Note: the PDK is modified. The flow below ran on ASAP7 with modified .lib files, in which the cells' delays, pin capacitances and power were randomly rescaled. The results are therefore not those of the original ASAP7. The other PDK files (.lef, .gds, wire RC) are unchanged.

[config.mk]
export PLATFORM = asap7
export DESIGN_NAME = multicycle_control_flat
export DESIGN_NICKNAME = d
export VERILOG_FILES = /design/src/rtl/multicycle_control_if.sv /design/src/rtl/multicycle_control.sv /design/src/flat_wrapper.sv
export SDC_FILE = /design/constraint.sdc
export NUM_CORES = 1
export LEC_CHECK = 0
export ABC_AREA = 1
export BUFFER_PORTS_ARGS = -buffer_cell BUFx2_ASAP7_75t_R
export CAP_MARGIN = 10
export CORE_ASPECT_RATIO = 1.1
export CORE_MARGIN = 1.2
export CORE_UTILIZATION = 48
export CORNER = TC
export DETAILED_ROUTE_END_ITERATION = 12
export PLACE_DENSITY = 0.87
export SLEW_MARGIN = 5
export SYNTH_ARGS = -nofsm -noshare
export SYNTH_HDL_FRONTEND = slang
export SYNTH_SLANG_ARGS = --single-unit
export TC_NLDM_LIB_FILES = /design/modified/asap7sc7p5t_AO_RVT_TT_nldm_211120.lib /design/modified/asap7sc7p5t_INVBUF_RVT_TT_nldm_220122.lib /design/modified/asap7sc7p5t_OA_RVT_TT_nldm_211120.lib /design/modified/asap7sc7p5t_SIMPLE_RVT_TT_nldm_211120.lib /design/modified/asap7sc7p5t_SEQ_RVT_TT_nldm_220123.lib
[constraint.sdc]
# times in ps, capacitances in fF
create_clock -name clk -period 520 [get_ports clk]
set_input_delay 104 -clock clk [delete_from_list [all_inputs] [get_ports clk]]
set_output_delay 104 -clock clk [all_outputs]
set_load 2 [all_outputs]
[src/rtl/multicycle_control_if.sv]
// Memory handshake bundle for the multicycle controller.
// The controller is the master and the memory is the slave.
interface multicycle_control_if;
  logic mem_req;
  logic mem_we;
  logic iord;
  logic mem_ack;

  modport master (
    output mem_req,
    output mem_we,
    output iord,
    input  mem_ack
  );

  modport slave (
    input  mem_req,
    input  mem_we,
    input  iord,
    output mem_ack
  );
endinterface

[src/rtl/multicycle_control.sv]
// Multicycle MIPS-style control FSM; outputs decoded from current state.
// Optional MULT_STALL_EN adds a 4-cycle MULT stall state for func=011000.
module multicycle_control (
  input  logic                        clk,
  input  logic                        rst_n,
  input  logic [5:0]                  opcode,
  input  logic [5:0]                  func,
  input  logic                        zero,
  multicycle_control_if.master        mem,
  output logic                        ir_we,
  output logic                        pc_we,
  output logic                        pc_src,
  output logic                        reg_we,
  output logic                        reg_dst,
  output logic                        mem_to_reg,
  output logic                        alu_src_a,
  output logic [1:0]                  alu_src_b,
  output logic [2:0]                  aop,
  output logic                        illegal,
  output logic [3:0]                  state
);

  typedef enum logic [3:0] {
    FETCH    = 4'd0,
    DECODE   = 4'd1,
    EXEC_R   = 4'd2,
    EXEC_I   = 4'd3,
    MEM_ADDR = 4'd4,
    MEM_RD   = 4'd5,
    MEM_WB   = 4'd6,
    MEM_WR   = 4'd7,
    BRANCH   = 4'd8,
    WB_R     = 4'd9,
    WB_I     = 4'd10,
    MULT     = 4'd11
  } state_e;

  localparam logic [5:0] OP_R    = 6'b000000;
  localparam logic [5:0] OP_LW   = 6'b100011;
  localparam logic [5:0] OP_SW   = 6'b101011;
  localparam logic [5:0] OP_ADDI = 6'b001000;
  localparam logic [5:0] OP_SLTI = 6'b001010;
  localparam logic [5:0] OP_ANDI = 6'b001100;
  localparam logic [5:0] OP_ORI  = 6'b001101;
  localparam logic [5:0] OP_BEQ  = 6'b000100;

  state_e state_q, state_d;

`ifdef MULT_STALL_EN
  logic [1:0] cnt_q, cnt_d;
  logic       is_mult;
  assign is_mult = (func == 6'b011000);
`else
  logic unused_func;
  assign unused_func = ^func;
`endif

  always_ff @(posedge clk or negedge rst_n) begin
    if (!rst_n) begin
      state_q <= FETCH;
`ifdef MULT_STALL_EN
      cnt_q   <= 2'd0;
`endif
    end else begin
      state_q <= state_d;
`ifdef MULT_STALL_EN
      cnt_q   <= cnt_d;
`endif
    end
  end

  always_comb begin
    state_d     = FETCH;
`ifdef MULT_STALL_EN
    cnt_d       = cnt_q;
`endif
    mem.mem_req = 1'b0;
    mem.mem_we  = 1'b0;
    mem.iord    = 1'b0;
    ir_we       = 1'b0;
    pc_we       = 1'b0;
    pc_src      = 1'b0;
    reg_we      = 1'b0;
    reg_dst     = 1'b0;
    mem_to_reg  = 1'b0;
    alu_src_a   = 1'b0;
    alu_src_b   = 2'b00;
    aop         = 3'b000;
    illegal     = 1'b0;
    unique case (state_q)
      FETCH: begin
        mem.mem_req = 1'b1;
        alu_src_b   = 2'b01;
        aop         = 3'b110;
        state_d     = FETCH;
        if (mem.mem_ack) begin
          ir_we   = 1'b1;
          pc_we   = 1'b1;
          state_d = DECODE;
        end
      end
      DECODE: begin
        alu_src_b = 2'b11;
        aop       = 3'b110;
        unique case (opcode)
          OP_R:     state_d = EXEC_R;
          OP_LW,
          OP_SW:    state_d = MEM_ADDR;
          OP_ADDI,
          OP_SLTI,
          OP_ANDI,
          OP_ORI:   state_d = EXEC_I;
          OP_BEQ:   state_d = BRANCH;
          default: begin
            illegal = 1'b1;
            state_d = FETCH;
          end
        endcase
      end
      EXEC_R: begin
        alu_src_a = 1'b1;
        aop       = 3'b001;
        state_d   = WB_R;
`ifdef MULT_STALL_EN
        if (is_mult) begin
          state_d = MULT;
          cnt_d   = 2'd3;
        end
`endif
      end
      EXEC_I: begin
        alu_src_a = 1'b1;
        alu_src_b = 2'b10;
        state_d   = WB_I;
        unique case (opcode)
          OP_SLTI: aop = 3'b010;
          OP_ANDI: aop = 3'b011;
          OP_ORI:  aop = 3'b100;
          default: aop = 3'b110;
        endcase
      end
      MEM_ADDR: begin
        alu_src_a = 1'b1;
        alu_src_b = 2'b10;
        aop       = 3'b110;
        state_d   = (opcode == OP_LW) ? MEM_RD : MEM_WR;
      end
      MEM_RD: begin
        mem.mem_req = 1'b1;
        mem.iord    = 1'b1;
        state_d     = mem.mem_ack ? MEM_WB : MEM_RD;
      end
      MEM_WR: begin
        mem.mem_req = 1'b1;
        mem.iord    = 1'b1;
        mem.mem_we  = 1'b1;
        state_d     = mem.mem_ack ? FETCH : MEM_WR;
      end
      MEM_WB: begin
        reg_we     = 1'b1;
        mem_to_reg = 1'b1;
      end
      WB_R: begin
        reg_we  = 1'b1;
        reg_dst = 1'b1;
      end
      WB_I: begin
        reg_we = 1'b1;
      end
      BRANCH: begin
        alu_src_a = 1'b1;
        aop       = 3'b101;
        pc_src    = 1'b1;
        pc_we     = zero;
      end
`ifdef MULT_STALL_EN
      MULT: begin
        alu_src_a = 1'b1;
        aop       = 3'b001;
        if (cnt_q == 2'd0) begin
          state_d = WB_R;
        end else begin
          state_d = MULT;
          cnt_d   = cnt_q - 2'd1;
        end
      end
`endif
      default: state_d = FETCH;
    endcase
  end

  assign state = state_q;

endmodule

[src/flat_wrapper.sv]
// flat-port wrapper written by rule: the top's interface ports become plain ports
module multicycle_control_flat 
  (clk, rst_n, opcode, func, zero, ir_we, pc_we, pc_src, reg_we, reg_dst, mem_to_reg, alu_src_a, alu_src_b, aop, illegal, state, mem_mem_req, mem_mem_we, mem_iord, mem_mem_ack);
  multicycle_control_if mem_i ();
  input  logic clk;
  input  logic rst_n;
  input  logic [5:0] opcode;
  input  logic [5:0] func;
  input  logic zero;
  output logic ir_we;
  output logic pc_we;
  output logic pc_src;
  output logic reg_we;
  output logic reg_dst;
  output logic mem_to_reg;
  output logic alu_src_a;
  output logic [1:0] alu_src_b;
  output logic [2:0] aop;
  output logic illegal;
  output logic [3:0] state;
  output wire logic [$bits(mem_i.mem_req)-1:0] mem_mem_req;
  output wire logic [$bits(mem_i.mem_we)-1:0] mem_mem_we;
  output wire logic [$bits(mem_i.iord)-1:0] mem_iord;
  input wire logic [$bits(mem_i.mem_ack)-1:0] mem_mem_ack;
  assign mem_mem_req = mem_i.mem_req;
  assign mem_mem_we = mem_i.mem_we;
  assign mem_iord = mem_i.iord;
  assign mem_i.mem_ack = mem_mem_ack;
  multicycle_control u_core (.clk(clk), .rst_n(rst_n), .opcode(opcode), .func(func), .zero(zero), .mem(mem_i), .ir_we(ir_we), .pc_we(pc_we), .pc_src(pc_src), .reg_we(reg_we), .reg_dst(reg_dst), .mem_to_reg(mem_to_reg), .alu_src_a(alu_src_a), .alu_src_b(alu_src_b), .aop(aop), .illegal(illegal), .state(state));
endmodule
[asap7_excerpts/config.mk]
# From asap7/config.mk (excerpt)
# A value set with ?= is a default, which the design's own settings replace.
export DONT_USE_CELLS          = *x1p*_ASAP7* *xp*_ASAP7*
export DONT_USE_CELLS          += SDF* ICG*
export MIN_ROUTING_LAYER       ?= M2
export MIN_CLK_ROUTING_LAYER   ?= M4
export MAX_ROUTING_LAYER       ?= M7
[asap7_excerpts/tech.lef]
# From asap7/lef/asap7_tech_1x_201209.lef (excerpt)
LAYER M2
  TYPE ROUTING ;
  DIRECTION HORIZONTAL ;
  WIDTH 0.018 ;
  PITCH 0.045 0.036 ;
END M2
LAYER M3
  TYPE ROUTING ;
  DIRECTION VERTICAL ;
  PITCH 0.036 ;
  WIDTH 0.018 ;
END M3
LAYER M4
  TYPE ROUTING ;
  DIRECTION HORIZONTAL ;
  PITCH 0.048 ;
  WIDTH 0.024 ;
END M4
LAYER M5
  TYPE ROUTING ;
  DIRECTION VERTICAL ;
  PITCH 0.048 ;
  WIDTH 0.024 ;
END M5
LAYER M6
  TYPE ROUTING ;
  DIRECTION HORIZONTAL ;
  PITCH 0.064 ;
  WIDTH 0.032 ;
END M6
LAYER M7
  TYPE ROUTING ;
  DIRECTION VERTICAL ;
  PITCH 0.064 ;
  WIDTH 0.032 ;
  TYPE ROUTING ;
  DIRECTION VERTICAL ;
END M7
# From asap7/lef/asap7sc7p5t_28_R_1x_220121a.lef (excerpt)
SITE asap7sc7p5t
  CLASS CORE ;
  SIZE 0.054 BY 0.270 ;
END asap7sc7p5t
[asap7_excerpts/setRC.tcl]
# From asap7/setRC.tcl (excerpt)
# Resistance in kohm and capacitance in fF, per um of wire. Final timing uses extracted values instead.
set_layer_rc -layer M2 -resistance 4.62311E-02 -capacitance 1.84542E-01
set_layer_rc -layer M3 -resistance 3.63251E-02 -capacitance 1.53955E-01
set_layer_rc -layer M4 -resistance 2.03083E-02 -capacitance 1.89434E-01
set_layer_rc -layer M5 -resistance 1.93005E-02 -capacitance 1.71593E-01
set_layer_rc -layer M6 -resistance 1.18619E-02 -capacitance 1.76146E-01
set_layer_rc -layer M7 -resistance 1.25311E-02 -capacitance 1.47030E-01
set_wire_rc -signal -resistance 3.23151E-02 -capacitance 1.73323E-01
set_wire_rc -clock -resistance 5.13971E-02 -capacitance 1.44549E-01
[asap7_excerpts/modified/cells.lib]
/* Modified .lib (not the original ASAP7 values) */
/* An excerpt, not the whole library; the values are the modified ones that the flow read. It holds,
   for a selection of cell families, the type with the most total area after synthesis of run 1.
   Some cells of the worst setup path after synthesis of run 1 are included. Delay tables are given
   for some arcs of that path, cut to the rows and columns near its slews and loads. Further tables
   are examples, with their first few index points only. All files have the units and conditions of
   the first. Everything else is left out. */
/* /design/modified/asap7sc7p5t_AO_RVT_TT_nldm_211120.lib (modified) */
library (asap7sc7p5t_AO_RVT_TT_nldm_211120) {
  delay_model : table_lookup;
  capacitive_load_unit (1,ff);
  leakage_power_unit : "1pW";
  time_unit : "1ps";
  voltage_unit : "1V";
  nom_voltage : 0.7;
  lu_table_template (delay_template_7x7_x1) {
    variable_1 : input_net_transition;
    variable_2 : total_output_net_capacitance;
  }
  cell (AO21x1_ASAP7_75t_R) {
    area : 0.08748;
    leakage_power () {
      value : 133.466;
    }
    pin (Y) {
      direction : output;
      function : "(A1 * A2) + (B)";
      timing () {
        related_pin : "A1";
        timing_sense : positive_unate;
        timing_type : combinational;
        cell_rise (delay_template_7x7_x1) {
          index_1 ("5, 10");
          index_2 ("0.72, 1.44");
          values ( \
            "20.6991, 24.7617", \
            "22.0744, 26.1352" \
          );
        }
      }
    }
    pin (A1) {
      direction : input;
      capacitance : 0.772875;
    }
    pin (A2) {
      direction : input;
      capacitance : 0.792328;
    }
    pin (B) {
      direction : input;
      capacitance : 0.793324;
    }
  }
}
/* /design/modified/asap7sc7p5t_INVBUF_RVT_TT_nldm_220122.lib (modified) */
library (asap7sc7p5t_INVBUF_RVT_TT_nldm_211120) {
  lu_table_template (delay_template_7x7_x1) {
    variable_1 : input_net_transition;
    variable_2 : total_output_net_capacitance;
  }
  cell (BUFx6f_ASAP7_75t_R) {
    area : 0.1458;
    leakage_power () {
      value : 720.319;
    }
    pin (Y) {
      direction : output;
      function : "A";
      timing () {
        related_pin : "A";
        timing_sense : positive_unate;
        timing_type : combinational;
        cell_rise (delay_template_7x7_x1) {
          index_1 ("5, 10, 20");
          index_2 ("2.88, 5.76, 11.52");
          values ( \
            "16.3047, 18.9925, 23.7128", \
            "18.2261, 20.9084, 25.6355", \
            "21.8953, 24.5667, 29.2741" \
          );
        }
      }
    }
    pin (A) {
      direction : input;
      capacitance : 1.27504;
    }
  }
  cell (INVx1_ASAP7_75t_R) {
    area : 0.04374;
    leakage_power () {
      value : 66.5064;
    }
    pin (Y) {
      direction : output;
      function : "!A";
      timing () {
        related_pin : "A";
        timing_sense : negative_unate;
        timing_type : combinational;
        cell_fall (delay_template_7x7_x1) {
          index_1 ("40, 80");
          index_2 ("0.72, 1.44");
          values ( \
            "17.2497, 23.1694", \
            "22.5648, 30.8333" \
          );
        }
      }
    }
    pin (A) {
      direction : input;
      capacitance : 0.768711;
    }
  }
  cell (INVx2_ASAP7_75t_R) {
    area : 0.05832;
    pin (Y) {
      direction : output;
      function : "!A";
      timing () {
        related_pin : "A";
        timing_sense : negative_unate;
        timing_type : combinational;
        cell_rise (delay_template_7x7_x1) {
          index_1 ("80, 160");
          index_2 ("2.88, 5.76");
          values ( \
            "35.4154, 49.5304", \
            "48.081, 67.9419" \
          );
        }
      }
    }
    pin (A) {
      direction : input;
      capacitance : 1.47908;
    }
  }
}
/* /design/modified/asap7sc7p5t_OA_RVT_TT_nldm_211120.lib (modified) */
library (asap7sc7p5t_OA_RVT_TT_nldm_211120) {
  lu_table_template (delay_template_7x7_x1) {
    variable_1 : input_net_transition;
    variable_2 : total_output_net_capacitance;
  }
  cell (OAI21x1_ASAP7_75t_R) {
    area : 0.11664;
    leakage_power () {
      value : 302.584;
    }
    pin (Y) {
      direction : output;
      function : "(!A1 * !A2) + (!B)";
      timing () {
        related_pin : "A1";
        timing_sense : negative_unate;
        timing_type : combinational;
        cell_rise (delay_template_7x7_x1) {
          index_1 ("5, 10");
          index_2 ("0.72, 1.44, 2.88");
          values ( \
            "13.3278, 17.004, 24.3", \
            "15.2847, 18.9978, 26.3399" \
          );
        }
      }
    }
    pin (A1) {
      direction : input;
      capacitance : 1.14577;
    }
    pin (A2) {
      direction : input;
      capacitance : 0.981072;
    }
    pin (B) {
      direction : input;
      capacitance : 1.28821;
    }
  }
}
/* /design/modified/asap7sc7p5t_SIMPLE_RVT_TT_nldm_211120.lib (modified) */
library (asap7sc7p5t_SIMPLE_RVT_TT_nldm_211120) {
  lu_table_template (delay_template_7x7_x1) {
    variable_1 : input_net_transition;
    variable_2 : total_output_net_capacitance;
  }
  power_lut_template (power_template_7x7_x1) {
    variable_1 : input_transition_time;
    variable_2 : total_output_net_capacitance;
  }
  cell (AND2x4_ASAP7_75t_R) {
    area : 0.1458;
    leakage_power () {
      value : 665.052;
    }
    pin (Y) {
      direction : output;
      function : "(A * B)";
      timing () {
        related_pin : "A";
        timing_sense : positive_unate;
        timing_type : combinational;
        cell_rise (delay_template_7x7_x1) {
          index_1 ("5, 10");
          index_2 ("2.88, 5.76");
          values ( \
            "28.4012, 33.7548", \
            "30.2059, 35.5702" \
          );
        }
      }
    }
    pin (A) {
      direction : input;
      capacitance : 1.28875;
    }
    pin (B) {
      direction : input;
      capacitance : 1.24289;
    }
  }
  cell (NAND2x1_ASAP7_75t_R) {
    area : 0.08748;
    leakage_power () {
      value : 127.73;
    }
    pin (Y) {
      direction : output;
      function : "(!A) + (!B)";
      timing () {
        related_pin : "A";
        timing_sense : negative_unate;
        timing_type : combinational;
        cell_rise (delay_template_7x7_x1) {
          index_1 ("40, 80");
          index_2 ("2.88, 5.76");
          values ( \
            "37.6099, 51.1543", \
            "51.424, 68.2659" \
          );
        }
      }
      internal_power () {
        related_pin : "B";
        rise_power (power_template_7x7_x1) {
          index_1 ("5, 10, 20");
          index_2 ("0.72, 1.44, 2.88");
          values ( \
            "0.112459, 0.116933, 0.120556", \
            "0.108035, 0.11154, 0.115594", \
            "0.103658, 0.106325, 0.110365" \
          );
        }
      }
    }
    pin (A) {
      direction : input;
      capacitance : 1.30704;
    }
    pin (B) {
      direction : input;
      capacitance : 1.30724;
    }
  }
  cell (NOR2x1_ASAP7_75t_R) {
    area : 0.08748;
    leakage_power () {
      value : 145.251;
    }
    pin (Y) {
      direction : output;
      function : "(!A * !B)";
      timing () {
        related_pin : "B";
        timing_sense : negative_unate;
        timing_type : combinational;
        cell_fall (delay_template_7x7_x1) {
          index_1 ("40, 80, 160");
          index_2 ("0.72, 1.44, 2.88");
          values ( \
            "17.8756, 22.902, 30.659", \
            "23.6204, 30.3738, 41.0721", \
            "31.561, 40.7761, 55.3313" \
          );
        }
      }
      internal_power () {
        related_pin : "B";
        rise_power (power_template_7x7_x1) {
          index_1 ("5, 10");
          index_2 ("0.72, 1.44, 2.88");
          values ( \
            "0.244047, 0.24883, 0.252266", \
            "0.23631, 0.243669, 0.245711" \
          );
        }
      }
    }
    pin (A) {
      direction : input;
      capacitance : 1.19162;
    }
    pin (B) {
      direction : input;
      capacitance : 1.21044;
    }
  }
  cell (OR3x1_ASAP7_75t_R) {
    area : 0.08748;
    leakage_power () {
      value : 146.204;
    }
    pin (Y) {
      direction : output;
      function : "(A) + (B) + (C)";
    }
    pin (A) {
      direction : input;
      capacitance : 0.745301;
    }
    pin (B) {
      direction : input;
      capacitance : 0.696858;
    }
    pin (C) {
      direction : input;
      capacitance : 0.697218;
    }
  }
  cell (OR4x1_ASAP7_75t_R) {
    area : 0.10206;
    pin (Y) {
      direction : output;
      function : "(A) + (B) + (C) + (D)";
      timing () {
        related_pin : "B";
        timing_sense : positive_unate;
        timing_type : combinational;
        cell_fall (delay_template_7x7_x1) {
          index_1 ("20, 40, 80");
          index_2 ("1.44, 2.88");
          values ( \
            "42.8523, 49.6446", \
            "47.618, 54.452", \
            "55.2716, 62.3043" \
          );
        }
      }
    }
    pin (A) {
      direction : input;
      capacitance : 0.751181;
    }
    pin (B) {
      direction : input;
      capacitance : 0.695337;
    }
    pin (C) {
      direction : input;
      capacitance : 0.690199;
    }
    pin (D) {
      direction : input;
      capacitance : 0.714712;
    }
  }
  cell (TIEHIx1_ASAP7_75t_R) {
    area : 0.04374;
    leakage_power () {
      value : 1.67475;
    }
    pin (H) {
      direction : output;
      function : "1";
    }
  }
}
/* /design/modified/asap7sc7p5t_SEQ_RVT_TT_nldm_220123.lib (modified) */
library (asap7sc7p5t_SEQ_RVT_TT_nldm_220123) {
  lu_table_template (delay_template_7x7) {
    variable_1 : input_net_transition;
    variable_2 : total_output_net_capacitance;
  }
  power_lut_template (passive_power_template_7x1) {
    variable_1 : input_transition_time;
  }
  cell (DFFASRHQNx1_ASAP7_75t_R) {
    area : 0.37908;
    leakage_power () {
      value : 297.212;
    }
    pin (QN) {
      direction : output;
      function : "IQN";
      timing () {
        related_pin : "CLK";
        timing_sense : non_unate;
        timing_type : rising_edge;
        cell_fall (delay_template_7x7) {
          index_1 ("5, 10");
          index_2 ("5.76, 11.52");
          values ( \
            "138.71, 175.887", \
            "141.684, 178.87" \
          );
        }
      }
    }
    pin (CLK) {
      direction : input;
      capacitance : 0.541592;
      internal_power () {
        when : "(!D * !RESETN * !SETN * !QN)";
        rise_power (passive_power_template_7x1) {
          index_1 ("5, 10, 20");
          values ( \
            "0.18691, 0.184876, 0.18146" \
          );
        }
      }
    }
    pin (D) {
      direction : input;
      capacitance : 0.657164;
    }
    pin (RESETN) {
      direction : input;
      capacitance : 0.865554;
    }
    pin (SETN) {
      direction : input;
      capacitance : 1.26296;
    }
    ff (IQN,IQNN) {
      clear : "!SETN";
      clocked_on : "CLK";
      next_state : "!D";
      preset : "!RESETN";
    }
  }
}
Results with the modified .lib:
=== The excerpt's cells in the synthesized netlist of run 1 ===
{| class="wikitable"
|+ Cells by type
! cell !! number !! total area (um2)
|-
| DFFASRHQNx1 || 4 || 1.516
|-
| NOR2x1 || 17 || 1.487
|-
| NAND2x1 || 16 || 1.400
|-
| OR3x1 || 9 || 0.787
|-
| OAI21x1 || 5 || 0.583
|-
| AO21x1 || 6 || 0.525
|-
| INVx1 || 8 || 0.350
|-
| AND2x4 || 1 || 0.146
|-
| BUFx6f || 1 || 0.146
|-
| INVx2 || 2 || 0.117
|-
| OR4x1 || 1 || 0.102
|-
| TIEHIx1 || 1 || 0.044
|-
| other types (11) || 22 || 2.814
|-
| total || 93 || 10.016
|}

=== Slew, load and delay along the worst setup path after synthesis of run 1 ===
Ideal clock, no wire load.

* Kind: flip-flop to output port
* Clock arrival at the launching flip-flop: 0.0 ps

{| class="wikitable"
|+ Arcs
! cell !! timing arc !! transitions !! input slew (ps) !! output load (fF) !! arc delay (ps)
|-
| DFFASRHQNx1 || CLK->QN || rise->fall || 0.0 || 6.62 || 141.3
|-
| INVx2 || A->Y || fall->rise || 106.2 || 4.64 || 49.3
|-
| NOR2x1 || B->Y || rise->fall || 58.0 || 2.05 || 30.1
|-
| NAND2x1 || A->Y || fall->rise || 48.4 || 3.20 || 42.1
|-
| INVx1 || A->Y || rise->fall || 49.3 || 1.44 || 24.9
|-
| OR4x1 || B->Y || fall->fall || 27.5 || 2.00 || 47.3
|}

* Data arrival time: 335.0 ps
* Required time: 416.0 ps
* Setup slack: 81.0 ps

Results with the modified .lib:
==> results of run 1 <==
-- cells in the mapped netlist (all sizes together) --
library cell	number	area share (%)
NOR2	22	22
NAND2	19	18
INV	15	9.0
OR3	9	7.9
AO21	6	5.2
OAI21	5	5.8
DFFASRHQN	4	15
NOR3	3	4.8
AND2	2	2.3
NAND3	2	3.2
AND3	1	0.87
BUF	1	1.5
OAI22	1	1.5
OR2	1	0.87
OR4	1	1.0
TIEHI	1	0.44
-- critical path, delay by kind of cell (launching register included) --
family	cells	cell delay (ps)
flops	1	126
simple gates	3	113
buf+inv	3	94
-- cells in the final DEF, fill, tap and decap left out, types with 2 or more instances in the layout --
cell,count
DFFASRHQNx1,4
TIEHIx1,4
INVx3,2
NOR2x1,17
NOR2x2,5
INVx4,2
OR3x1,9
INVx1,8
NAND3x1,2
NAND2x2,3
NAND2x1,16
NOR3x1,3
OAI21x1,5
AO21x1,6
BUFx2,32
BUFx3,3
INVx2,2
-- metal layers --
metal / routed length [µm] / share of wire (%) / up-vias
M6: 0 / 0 / 0
M3: 98 / 50 / 46
M7: 0 / 0 / -
M2: 63 / 32 / 416
M5: 11 / 5.6 / 0
M4: 24 / 12 / 13
M1: - / - / 364
-- cells by family after synthesis --
| group | after synthesis | share of synthesized area (%) |
|---|---|---|
| DFF | 4 | 15.1 |
| buffers and inverters | 16 | 10.5 |
| other | 1 | 0.437 |
| AOI/OAI and AO/OA | 12 | 12.5 |
| and+or+nand+nor | 60 | 61.4 |
-- final cells by class --
type	instances	share of cell area, %
repair buffers	33	18.4
well taps	34	7.22
inverters	15	6.58
clock buffers	3	1.59
multi-input cells	72	53.9
flip-flops and latches	4	11.0
tie cells	4	1.27
-- worst max-delay path by stage --
stage           endpoint  cells after the start                       from  slack, ps
2_1_floorplan  alu_src_a                      5  u_core.state[3]$_DFF_PN0_         81
3_3_place_gp     illegal                      5  u_core.state[2]$_DFF_PN0_         57
3_5_place_dp      aop[2]                      6  u_core.state[2]$_DFF_PN0_         55
4_1_cts          illegal                      5  u_core.state[2]$_DFF_PN0_          9
5_1_grt        alu_src_a                      6  u_core.state[0]$_DFF_PN0_         29
6_report       alu_src_a                      6  u_core.state[0]$_DFF_PN0_         41
-- through the flow --
stage          setup WS (ps)  cell area (µm²)  util, %  hold slack (ps)  total power [µW]
2_1_floorplan           81.0             10.1        -             67.6               127
3_3_place_gp            57.0             13.3     67.8             83.2               163
3_5_place_dp            55.2             13.3     67.8             83.5               164
4_1_cts                 8.99             13.5     69.0             37.9               174
5_1_grt                 28.8             13.7     70.1             36.4               184
6_report                41.4             13.7     70.1             37.7               175
-- power by group --
group / switching (µW) / total [µW] / leakage (µW) / internal (µW)
combinational: 101 / 153 / 0.0179 / 52.4
clock: 3.93 / 9.49 / 0.000360 / 5.56
sequential: 2.42 / 12.0 / 0.000637 / 9.61
total: 107 / 175 / 0.0189 / 67.5
==> results.json, run 1 <==
{
  "synthToLayoutAreaGrowth_pct": 37.1,
  "stdcell_count": 165,
  "cts_resized": 0,
  "drive_above_1_share_pct": 41.2,
  "place.gp.congestion": 0.451,
  "largest_reg_flops": 4,
  "cp-start-kind": "register",
  "hold_violations": 0,
  "cts.hold.buffers_added": 0,
  "cp_cell_sequence": "INVx4, NOR2x2, NAND2x1, INVx1, OR4x1, BUFx2",
  "vdd_drop_max_uv": 4250,
  "cp-end-kind": "output port",
  "root_buffer": "BUFx2",
  "synth_cell_types": 23,
  "via_per_inst": 5.08,
  "grt_pass1_vias": 842,
  "gr-usage-m4_pct": 1.53,
  "grt_overflow_total": 0,
  "dp_cells": 160,
  "multiInputGateArea_um2": 7.41,
  "drcViolationCount": 0,
  "drv_cap": 0,
  "p_per_area_nw_per_um2": 12700,
  "io_pins": 36,
  "n_fill_cell": 127,
  "start_util_pct": 51.2,
  "period_needed_ps": 479,
  "diodes": 0,
  "avgSynthCellArea_um2": 0.108,
  "min_path_type": "in2async",
  "reg2reg_depth": 6,
  "vias": 839,
  "grt_max_degree": 7,
  "grt_util_m2_pct": 9.94,
  "initialDrtViolationCount": 12,
  "cpPeakStageDelay_ps": 126,
  "wl_per_cell_um": 1.19,
  "fin_nets": 149,
  "grt_pass1_wl_um": 334,
  "wirelength_um": 197,
  "slowest_stage": "DFFASRHQNx1",
  "clock_path_buffers": 2,
  "placementRows": 17,
  "htreeDepth": 1,
  "postRouteAntennaNets": 0,
  "clkSinkCount": 4,
  "skew_ps": 1.89,
  "worstReg2RegStart": "u_core.state[0]$_DFF_PN0_",
  "die_h_um": 7.19,
  "netlist_area_um2": 10.0,
  "synth_cells": 93,
  "ys_seq_elements": 4,
  "grt_setup_unrepaired": "no",
  "p_leak_uw": 0.0189,
  "yosys_warnings": 1,
  "synth_seq_area_share_pct": 15.1,
  "grt.total_usage_pct": 5.32,
  "fin_setup_tns_ps": 0,
  "cts_tree": "done",
  "setup-violations-final": 0,
  "numCtsBuffers": 3,
  "fmaxAchievable_ghz": 2.09,
  "drtPass1Iterations": 2,
  "path_max_fanout": 6,
  "m3_usage_pct": 11.6,
  "r2r_setup_slack_ps": 171,
  "arrival_ps": 375,
  "hpwlAfterDp_um": 180,
  "clk_latency_ps": 39,
  "seq_area_um2": 1.52,
  "post-cts-setup-buffers": 0,
  "path_clk_slew_ps": 12,
  "dieArea_um2": 48.6,
  "coreArea_um2": 19.6,
  "busiest_layer": "M3",
  "final.period_utilization_pct": 92.0,
  "slew_viol_final": 0,
  "fp.dieW_um": 6.76,
  "worstMarginPinSlew_ps": 81.1,
  "r2r-end": "u_core.state[0]$_DFF_PN0_",
  "cp.required_ps": 416,
  "status": "complete, no violations",
  "relSlewSlack_pct": 74.7,
  "port_buffers": 29,
  "crit_type": "reg2out"
}
(Power assumes the default switching activity.)
==> inputs of run 2 (changes only) <==
--- a/config.mk
+++ b/config.mk
@@ -15,2 +15,3 @@
 export DETAILED_ROUTE_END_ITERATION = 12
+export MAX_ROUTING_LAYER = M5
 export PLACE_DENSITY = 0.87
==> constraint.sdc (replaced) <==
# times in ps, capacitances in fF
create_clock -name clk -period 490 [get_ports clk]
set_input_delay 24.5 -clock clk [delete_from_list [all_inputs] [get_ports clk]]
set_output_delay 24.5 -clock clk [all_outputs]
set_load 2 [all_outputs]
Results with the modified .lib:
==> run 2 against run 1 <==
Net effect: power increased by 4.3%; via count decreased by 0.95%; final cell count unchanged; worst hold slack got worse by 26 ps; largest cell class unchanged; critical endpoint unchanged.
==> results.json, run 2 (synthesis gave the netlist of run 1 again) <==
{
  "reg2reg_depth": 6,
  "start_util_pct": 51.2,
  "grt_max_degree": 7,
  "hold_violations": 0,
  "grt_setup_unrepaired": "no",
  "fin_setup_tns_ps": 0,
  "largest_reg_flops": 4,
  "cp-startpoint": "u_core.state[3]$_DFF_PN0_",
  "total_power_uw": 182,
  "slew_viol_final": 0,
  "place.gp.congestion": 0.482,
  "crit_type": "reg2out",
  "multiInputGateArea_um2": 7.41,
  "path_clk_slew_ps": 11,
  "cts_tree": "done",
  "r2r-end": "u_core.state[1]$_DFF_PN0_",
  "post-cts-setup-buffers": 0,
  "initialDrtViolationCount": 11,
  "port_buffers": 29,
  "cp.required_ps": 466,
  "grt_pass1_wl_um": 345,
  "seq_area_um2": 1.52,
  "path_max_fanout": 4,
  "drtPass1Iterations": 2,
  "synthToLayoutAreaGrowth_pct": 36.1,
  "vias": 831,
  "final.period_utilization_pct": 87.9,
  "period_needed_ps": 431,
  "relSlewSlack_pct": 59.8,
  "fp.dieW_um": 6.76,
  "setup-violations-final": 0,
  "coreArea_um2": 19.6,
  "postRouteAntennaNets": 0,
  "dp_cells": 159,
  "placementRows": 17,
  "drcViolationCount": 0,
  "m2Wirelength_um": 69,
  "status": "complete, no violations",
  "p_per_area_nw_per_um2": 13400,
  "clk_latency_ps": 39,
  "grt_pass1_vias": 880,
  "via_per_inst": 5.04,
  "worstReg2RegStart": "u_core.state[2]$_DFF_PN0_",
  "clock_path_buffers": 2,
  "arrival_ps": 406,
  "drive_above_1_share_pct": 41.2,
  "cp-end-kind": "output port",
  "diodes": 0,
  "io_pins": 36,
  "wl_m4_um": 16,
  "root_buffer": "BUFx2",
  "wl_per_cell_um": 1.21,
  "wl_m3_um": 104,
  "numCtsBuffers": 3,
  "grt_overflow_total": 0,
  "grt.total_usage_pct": 7.26,
  "cp-start-kind": "register",
  "drv_cap": 0,
  "r2r_setup_slack_ps": 123,
  "fin_nets": 149,
  "final_common_cell": "BUFx2",
  "stdcell_count": 165,
  "min_path_type": "in2async",
  "hpwlAfterDp_um": 185,
  "n_fill_cell": 124,
  "fmaxAchievable_ghz": 2.32,
  "p_leak_uw": 0.0180,
  "final_cell_mix": "BUFx2, NOR2x1, NAND2x1, OR3x1, INVx1",
  "vdd_drop_max_uv": 4130,
  "wirelength_um": 200,
  "htreeDepth": 1,
  "worstMarginPinSlew_ps": 129,
  "clkSinkCount": 4,
  "skew_ps": 1.60,
  "die_h_um": 7.19,
  "dieArea_um2": 48.6
}
==> run 2: changes by cell type in the layout (fill, tap and decap cells not counted) <==
cell	change
BUFx2	+3
BUFx3	-2
BUFx6f	-1
==> run 2: timing repair <==
action / CTS / global route
hold buffers: 3 / 0
endpoints found under the hold margin: 4 / 0
resized for setup: 0 / 0
==> run 2: layer usage <==
metal	global-route usage, %	vias to the layer above	share of wire, %
M1	-	364	-
M2	10.5	412	35
M3	12.4	42	52
M4	1.17	13	8.0
M5	2.70	0	5.0
M6	-	0	0
M7	-	-	0
==> run 2: final cells by class <==
class	count	area share, %
tap	34	7.27
inverter	15	6.63
tie	4	1.28
sequential	4	11.1
timing repair buffer	33	17.8
multi-input combinational	72	54.3
clock buffer	3	1.60
==> run 2: worst max path at each step <==
stage	endpoint	slack [ps]
2_1_floorplan	u_core.state[1]$_DFF_PN0_	122
3_3_place_gp	illegal	107
3_5_place_dp	alu_src_a	104
4_1_cts	alu_src_a	59
5_1_grt	alu_src_a	45
6_report	alu_src_a	59
==> run 2: through the flow <==
step / utilization (%) / hold slack [ps] / cell area (µm²) / setup slack [ps]
floorplan: - / -11.9 / 10.1 / 122
global placement: 67.4 / 3.67 / 13.2 / 107
detailed placement: 67.4 / 3.84 / 13.2 / 104
CTS: 69.6 / 11.4 / 13.6 / 58.6
global route: 69.6 / 11.4 / 13.6 / 45.5
finish: 69.6 / 11.9 / 13.6 / 59.1
==> run 2: worst max-delay path, stage by stage, from the launching register on <==
cell and delay [ps]:
DFFASRHQNx1 149, INVx2 45, NOR2x1 33, NAND2x1 46, INVx1 27, OR4x1 41, BUFx2 26
==> run 2: where the power goes <==
group / internal [µW] / switching [µW] / leakage [µW] / total (µW)
clock: 5.89 / 3.91 / 0.000360 / 9.80
combinational: 52.4 / 103 / 0.0170 / 155
sequential: 10.2 / 6.82 / 0.000637 / 17.0
total: 68.5 / 114 / 0.0180 / 182
==> inputs of run 3 (changes only) <==
Settings changed: ABC_AREA 1 to 0, CORE_UTILIZATION 48 to 45, PLACE_DENSITY 0.87 to 0.86.
Results with the modified .lib:
==> run 3 against run 2 <==
Net effect: power fell by 11%; die area down 6.5%; critical path depth shrank 1; worst setup slack better by 17 ps; combinational power down 12%; register-to-register slack improved by 16 ps; fmax increased by 4.0%; sequential share of layout area is 1.7 points higher.
==> results.json, run 3 <==
{
  "status": "complete, no violations",
  "period_needed_ps": 414,
  "die_h_um": 6.95,
  "grt.total_usage_pct": 7.15,
  "clk_latency_ps": 39,
  "ys_seq_elements": 4,
  "wirelength_um": 195,
  "place.gp.congestion": 0.550,
  "synthToLayoutAreaGrowth_pct": 40.1,
  "clkSinkCount": 4,
  "grt_max_degree": 12,
  "cp-end-kind": "output port",
  "m3_usage_pct": 12.6,
  "drtPass1Iterations": 2,
  "crit_type": "reg2out",
  "yosys-top-cells-area": "DFFASRHQNx1, AO21x1, AND3x1, AND4x1, AND2x2",
  "dieArea_um2": 45.4,
  "clock_path_buffers": 2,
  "netlist.area_leader.share_pct": 17.9,
  "dpl_worst_slack_ps": 124,
  "htreeDepth": 1,
  "worst-path-buf-inv": 2,
  "p_leak_uw": 0.0179,
  "r2r-end": "u_core.state[0]$_DFF_PN0_",
  "grt_overflow_total": 0,
  "diodes": 0,
  "yosys_warnings": 1,
  "io_pins": 36,
  "fmaxAchievable_ghz": 2.41,
  "yosys_most_used_dff": "DFFASRHQNx1",
  "fin_ws_ps": 75.9,
  "cts.hold.buffers_added": 3,
  "hold_violations": 0,
  "worstReg2RegStart": "u_core.state[1]$_DFF_PN0_",
  "cp_num_cells": 5,
  "final.period_utilization_pct": 84.5,
  "final_common_cell": "BUFx2",
  "numCtsBuffers": 3,
  "seq_area_um2": 1.52,
  "netlist_area_um2": 8.47,
  "largest_reg_flops": 4,
  "drive_above_1_share_pct": 55.2,
  "fin_setup_tns_ps": 0,
  "synth_cell_types": 30,
  "p_per_area_nw_per_um2": 13700,
  "start_util_pct": 48.4,
  "worstMarginPinSlew_ps": 103,
  "drv_cap": 0,
  "grt_pass1_wl_um": 334,
  "fp.dieW_um": 6.54,
  "drcViolationCount": 0,
  "path_max_fanout": 7,
  "cts_resized": 0,
  "vdd_drop_max_uv": 4240,
  "final_cell_mix": "BUFx2, AO21x1, AND3x1, INVx1",
  "reg2reg_depth": 4,
  "n_fill_cell": 102,
  "busiest_layer": "M3",
  "skew_ps": 2.33,
  "cpPeakStageDelay_ps": 136,
  "cp-start-kind": "register",
  "cp_cell_sequence": "INVx4, AND3x1, AND4x1, OR3x1, BUFx2",
  "r2r_setup_slack_ps": 139,
  "placementRows": 16,
  "setup-violations-final": 0,
  "arrival_ps": 390,
  "post-synth-top-count-cell": "AO21x1",
  "post-cts-setup-buffers": 0,
  "synth_seq_area_share_pct": 17.9,
  "postRouteAntennaNets": 0,
  "root_buffer": "BUFx2",
  "hpwlAfterDp_um": 168,
  "coreArea_um2": 17.5,
  "slew_viol_final": 0,
  "avgSynthCellArea_um2": 0.107,
  "slowest_stage": "DFFASRHQNx1",
  "cts_tree": "done",
  "gr-usage-m4_pct": 1.68,
  "grt_pass1_vias": 853,
  "path_clk_slew_ps": 12,
  "synth-async-reset-ratio_pct": 100,
  "relSlewSlack_pct": 67.9,
  "min_path_type": "in2async",
  "crit_family": "simple AND/OR/NAND/NOR gates",
  "grt_util_m2_pct": 10.4,
  "initialDrtViolationCount": 18,
  "cp.required_ps": 466,
  "wl_per_cell_um": 1.32,
  "multiInputGateArea_um2": 5.72,
  "ys_top_cells_by_count": "AO21x1, AND3x1, INVx1",
  "port_buffers": 29,
  "fin_nets": 134,
  "synth_cells": 79,
  "via_per_inst": 5.86,
  "grt_setup_unrepaired": "no",
  "yosys.area.top_type": "DFFASRHQNx1",
  "vias": 868
}
## run 3: cell count changes in the layout (fill, tap and decap cells not counted), moves of 4 or more
cell	previous run	this run
NOR2x1	17	3
OAI21x1	5	1
NOR2x2	5	0
AND3x1	1	7
NAND2x1	16	2
AND2x2	1	5
AND4x1	0	5
OR2x2	1	5
OR3x1	9	5
## run 3: power breakdown
| part | switching, µW | internal [µW] |
|---|---|---|
| combinational | 76.0 | 61.5 |
| sequential | 4.58 | 10.2 |
| clock | 4.13 | 5.90 |
## run 3: layout make-up
| type | instances | share of cell area (%) |
|---|---|---|
| Clock buffer | 3 | 1.84 |
| Inverter | 11 | 5.28 |
| Sequential cell | 4 | 12.8 |
| Tie cell | 4 | 1.47 |
| Tap cell | 32 | 7.86 |
| Multi-Input combinational cell | 58 | 48.2 |
| Timing Repair Buffer | 36 | 22.6 |
## run 3: worst max-delay path by stage
stage / from / endpoint / slack (ps)
after floorplan: u_core.state[3]$_DFF_PN0_ / u_core.state[0]$_DFF_PN0_ / 164
after global placement: u_core.state[1]$_DFF_PN0_ / aop[2] / 124
after detailed placement: u_core.state[1]$_DFF_PN0_ / aop[2] / 124
after CTS: u_core.state[1]$_DFF_PN0_ / aop[2] / 78
after global routing: u_core.state[1]$_DFF_PN0_ / aop[2] / 66
final: u_core.state[1]$_DFF_PN0_ / aop[2] / 76
## run 3: cells by family after synthesis
| group | Yosys count | synth area share (%) |
|---|---|---|
| AOI/OAI and AO/OA | 14 | 16.2 |
| xor gates and xnor gates | 1 | 1.89 |
| buffers and inverters | 16 | 14.1 |
| DFF | 4 | 17.9 |
| other | 1 | 0.516 |
| and+or+nand+nor | 43 | 49.4 |
## run 3: worst min-delay path: stages
cell   delay [ps]
BUFx2          14
BUFx2          18
BUFx2          18
BUFx2          25
## run 3: metal layers
layer	vias to the layer above	wire, µm	share of wire [%]
M1	348	-	-
M2	450	71	36
M3	53	103	53
M4	17	13	6.7
M5	0	7	3.6
M6	0	0	0
M7	-	0	0
## run 3: metrics by stage
| step | utilization (%) | area [µm²] | power (µW) | hold slack (ps) | std cells |
|---|---|---|---|---|---|
| after floorplan | - | 8.60 | 117 | -11.9 | 82 |
| after global placement | 65.3 | 11.4 | 152 | 3.73 | 142 |
| after detailed placement | 65.3 | 11.4 | 153 | 4.02 | 142 |
| after CTS | 67.8 | 11.9 | 163 | 12.1 | 148 |
| after global routing | 67.8 | 11.9 | 170 | 12.1 | 148 |
| final | 67.8 | 11.9 | 162 | 11.5 | 148 |
